File: config.mk
export PLATFORM = asap7
export DESIGN_NAME = round_const_lfsr_seq
export DESIGN_NICKNAME = d
export VERILOG_FILES = /design/src/rtl/round_const_lfsr_seq.sv
export SDC_FILE = /design/constraint.sdc
export NUM_CORES = 1
export LEC_CHECK = 0
export BUFFER_PORTS_ARGS = -buffer_cell BUFx2_ASAP7_75t_R
export CAP_MARGIN = 20
export CORE_UTILIZATION = 59
export CORNER = WC
export DETAILED_ROUTE_END_ITERATION = 16
export PLACE_DENSITY_LB_ADDON = 0.3
export RECOVER_POWER = 100
export REMOVE_ABC_BUFFERS = 1
export SYNTH_ARGS = -nofsm -noshare
export SYNTH_HDL_FRONTEND = slang
export SYNTH_SLANG_ARGS = --single-unit
File: constraint.sdc
# times in ps, capacitances in fF
create_clock -name clk -period 605 [get_ports clk]
set_input_delay 121 -clock clk [delete_from_list [all_inputs] [get_ports clk]]
set_output_delay 121 -clock clk [all_outputs]
set_load 2 [all_outputs]
File: src/rtl/round_const_lfsr_seq.sv
// Round-constant sequencer: Fibonacci LFSR stepped forward or backward under a start/step/done handshake.
// Optional registered parity output rc_par is built when RC_PARITY_EN is defined.
//
// state | meaning
// IDLE  | waiting for start; rc and round_idx hold
// RUN   | stepping constants on step until the final round completes
module round_const_lfsr_seq #(
  parameter int               WIDTH  = 8,
  parameter logic [WIDTH-1:0] TAPS   = 8'b01100011,
  parameter logic [WIDTH-1:0] SEED   = 8'h36,
  parameter int               ROUNDS = 16,
  parameter int               CNT_W  = $clog2(ROUNDS)
) (
  input  logic             clk,
  input  logic             rst,
  input  logic             start,
  input  logic             dir,
  input  logic             step,
  input  logic             abort,
  output logic [WIDTH-1:0] rc,
  output logic [CNT_W-1:0] round_idx,
  output logic             busy,
  output logic             first_round,
  output logic             last_round,
  output logic             done
`ifdef RC_PARITY_EN
  ,
  output logic             rc_par
`endif
);

  typedef enum logic {IDLE, RUN} state_t;

  function automatic logic [WIDTH-1:0] lfsr_fwd(input logic [WIDTH-1:0] s);
    return {^(s & TAPS), s[WIDTH-1:1]};
  endfunction

  // TAPS[0] is set, so the bit shifted out can be recovered from the new MSB.
  function automatic logic [WIDTH-1:0] lfsr_rev(input logic [WIDTH-1:0] s);
    return {s[WIDTH-2:0], s[WIDTH-1] ^ (^(s[WIDTH-2:0] & TAPS[WIDTH-1:1]))};
  endfunction

  function automatic logic [WIDTH-1:0] calc_last_state();
    logic [WIDTH-1:0] s;
    s = SEED;
    for (int i = 0; i < ROUNDS - 1; i++) s = lfsr_fwd(s);
    return s;
  endfunction

  localparam logic [WIDTH-1:0] LAST_STATE = calc_last_state();
  localparam logic [CNT_W-1:0] LAST_IDX   = CNT_W'(ROUNDS - 1);

  state_t           state;
  logic             dir_q;
  logic [WIDTH-1:0] rc_nxt;
  logic             at_last;

  assign at_last     = (round_idx == LAST_IDX);
  assign busy        = (state == RUN);
  assign first_round = busy && (round_idx == '0);
  assign last_round  = busy && at_last;

  always_comb begin
    rc_nxt = rc;
    case (state)
      IDLE: if (start) rc_nxt = dir ? LAST_STATE : SEED;
      RUN:  if (!abort && step && !at_last) rc_nxt = dir_q ? lfsr_rev(rc) : lfsr_fwd(rc);
      default: rc_nxt = rc;
    endcase
  end

  always_ff @(posedge clk or negedge rst) begin
    if (!rst) begin
      state     <= IDLE;
      rc        <= SEED;
      round_idx <= '0;
      dir_q     <= 1'b0;
      done      <= 1'b0;
`ifdef RC_PARITY_EN
      rc_par    <= ^SEED;
`endif
    end else begin
      done <= 1'b0;
      rc   <= rc_nxt;
`ifdef RC_PARITY_EN
      rc_par <= ^rc_nxt;
`endif
      case (state)
        IDLE: begin
          if (start) begin
            round_idx <= '0;
            dir_q     <= dir;
            state     <= RUN;
          end
        end
        RUN: begin
          if (abort) begin
            round_idx <= '0;
            state     <= IDLE;
          end else if (step) begin
            if (at_last) begin
              done  <= 1'b1;
              state <= IDLE;
            end else begin
              round_idx <= round_idx + CNT_W'(1);
            end
          end
        end
        default: state <= IDLE;
      endcase
    end
  end

endmodule
==> summary.md <==
The flow ran to the end, and the final reports show no timing, DRC or antenna violations. The pre-antenna-repair detailed-routing pass consisted of 4 iterations. VDD sags by at most 2.28 mV.

The overall fraction of global-route tracks in use is 7.12%, and the die area is 47.2 µm². The CTS H-tree depth was 1. The leading cell type in the layout, fill and taps excluded was BUFx2. Wire length of the first global-routing pass: 445 µm. The post-synthesis average cell area was 0.128 µm²; the instance count after placement with tap cells included was 175. The total length of routed wires is 267 µm, and the power per standard cell area is 4950 nW/µm². Path type of the worst min-delay path: in2async. The endpoint arrival time on the critical path was 363 ps. Counting cells, the worst reg-to-reg path comes to 4. The wire-length estimate of the detail-placed layout is 216 µm.

In the layout the commonest cells are BUFx2 (24), INVx1 (18), DFFASRHQNx1 (15), TIEHIx1 (15), OA21x2 (13). Dividing the final minimum period by the clock period gives 80.0%. The flop and latch count out of synthesis works out to 15. The run gives 0 as the final setup violation count. For this run, the top clock speed supported by timing is 2070 MHz. Across the routed clock network, the largest skew measured is 4.94 ps. STA classifies the critical path startpoint as a flip-flop.

Cells with a size suffix above 1 make up 39.3% of the layout. Dividing the detail-routed wire length by the instance count gives 1.49 µm. The worst-path maximum fanout was 13.

The actual slew at the worst max-slew pin is 164 ps, and the post-cts gate resize count is 0. Measured against its own limit, the worst slew margin works out to 48.7%. The pin count of the biggest net entering global routing is 16, and the buffer levels on the longest clock path is 2. Setup repair after global routing left no endpoint under its margin.

The minimum clock period works out to 484 ps. The number of I/O pins was 22. The tools report the count of warnings emitted by yosys as 1. After clock tree synthesis, the flow added hold-fix buffers numbering 0.

The wire length on M3 was 140 µm; the floorplan die width was 6.87 µm. Clock root buffer: BUFx2. Summing over every cut layer, the via total after detailed routing is 1060. The congestion estimate from routability-driven global placement came to 0.484. From bottom edge to top edge, the die measures 6.87 µm.

The starting utilization of the core area was 63.4%. The later pin in the worst-skew pair is clocked with a latency of 63 ps. Across the run, the number of max-cap violations was 0. Synthesis handed over a netlist of 109 instances. The run gives 484 ps as the endpoint required time on the critical path. In this run the tool buffered the top-level ports with 21 buffer cells. Using the TritonRoute via totals, the vias-per-cell ratio works out to 5.92.

The detail route stage leaves a number of antenna-violating nets equal to 0. The site row count is 17, and the post-CTS setup-driven buffer insertion count is 0. The total clock buffers created by CTS is 3.

The critical path in this run is classified as reg2out. The global route total overflow is 0, and the final net count is 152. The M4 wirelength from detailed routing was 23 µm; the post-synthesis to final-layout area growth was 23.8%. The tools report the antenna diode instance count as 0. The run gives 0 as the count of final hold-check violations. For this block, the initial DRC count from the detailed router was 52. Number of global-route vias before repair: 967.

The run gives 174 nW as the leakage power. TritonCTS built the clock tree. The run gives 78.5% as the utilization of the core after routing.

The logs give 0 for the DRC violation count after routing and 23 for the number of distinct library cells after synthesis. The filler cells instantiated in the layout total 101. The core region is 22.1 µm². The multi-input gate area in the final layout came out at 7.23 µm². The clock transition at the registers of the reported paths is 43 ps. The logs give 0 for the number of pins exceeding their max-slew limit in the final report and 5.69 µm² for the register area. The run gives 40.7% as the share of the yosys chip area belonging to registers.

For this block, wires on M2 add up to 92 µm. The logs give 60.8 ps for the worst hold margin and 15 for the clock sink count. The sort of element at the end of the critical path was an output port. The cell area after synthesis is 14.0 µm². For the final routed database, the setup TNS stands at 0 ps. Excluding fillers, the count of instances in the completed layout stands at 179.
logic make-up (layout without fill, tap and decap cells):
family                 after synthesis  count (layout)  synth area share [%]
buffers and inverters               21              43                  7.19
other                                1              15                 0.313
flip-flops                          15              15                  40.7
AO/OA/AOI/OAI                       30              30                  22.1
XOR/XNOR                             5               5                  5.74
AND/OR/NAND/NOR                     37              37                  24.0
area by class of cell:
cell class                 instances  area share (%)
multi-input combinational         72            41.8
sequential                        15            32.9
timing repair buffer              21            8.85
tap                               34            5.73
inverter                          18            4.55
tie                               15            3.79
clock buffer                       4            2.44
critical path, cell delays in order, from the launching register on:
cell and delay [ps]:
DFFASRHQNx1 157, INVx1 46, AND5x1 63, BUFx2 34
Yosys cell counts, drive strengths merged:
| cell | instances | area [µm²] |
|---|---|---|
| OR2 | 4 | 0.350 |
| INV | 18 | 0.787 |
| AND3 | 5 | 0.452 |
| AND4 | 2 | 0.204 |
| TIEHI | 1 | 0.0437 |
| OA211 | 3 | 0.350 |
| AND2 | 6 | 0.525 |
| NOR2 | 6 | 0.525 |
| XNOR2 | 4 | 0.642 |
| AO32 | 1 | 0.117 |
| AND5 | 2 | 0.233 |
| OAI21 | 3 | 0.350 |
| BUF | 3 | 0.219 |
| OR4 | 1 | 0.102 |
| NAND2 | 7 | 0.612 |
| OA21 | 13 | 1.33 |
| AOI21 | 2 | 0.233 |
| XOR2 | 1 | 0.160 |
| OR3 | 4 | 0.350 |
| DFFASRHQN | 15 | 5.69 |
| AO21 | 8 | 0.714 |
stage by stage:
step           setup WS, ps  instance area (µm²)  power [mW]
5_1_grt                 109                 17.3      0.0883
3_3_place_gp            205                 16.9      0.0683
6_report                121                 17.3      0.0856
4_1_cts                 121                 17.3      0.0857
3_5_place_dp            199                 16.9      0.0692
2_1_floorplan           217                 14.4      0.0606
power by group:
| group | switching, mW | internal [mW] |
|---|---|---|
| Combinational | 0.0162 | 0.0228 |
| Clock | 0.00747 | 0.00938 |
| Sequential | 0.00654 | 0.0231 |
final timing paths:
path	startpoint	end	slack, ps
setup / recovery	busy	first_round	121
hold / removal	rst	rc[3]	61
setup reg to reg	busy	rc[2]	177
hold reg to reg	rc[4]	rc[4]	106
max in group asynchronous	rst	rc[5]	480
min in group clk	start	dir_q	102
state kept, by name, summed over array words and instances, names as in the netlist:
signal	count
rc	8
round_idx	4
busy	1
dir_q	1
done	1
metal layers:
layer | part of all wire (%) | global-route usage [%]
M2 | 34 | 15.9
M3 | 52 | 14.7
M4 | 8.6 | 1.72
M5 | 3.7 | 2.28
M6 | 0 | 0
M7 | 0 | 0
No activity file was read; power rests on OpenSTA's default activity.
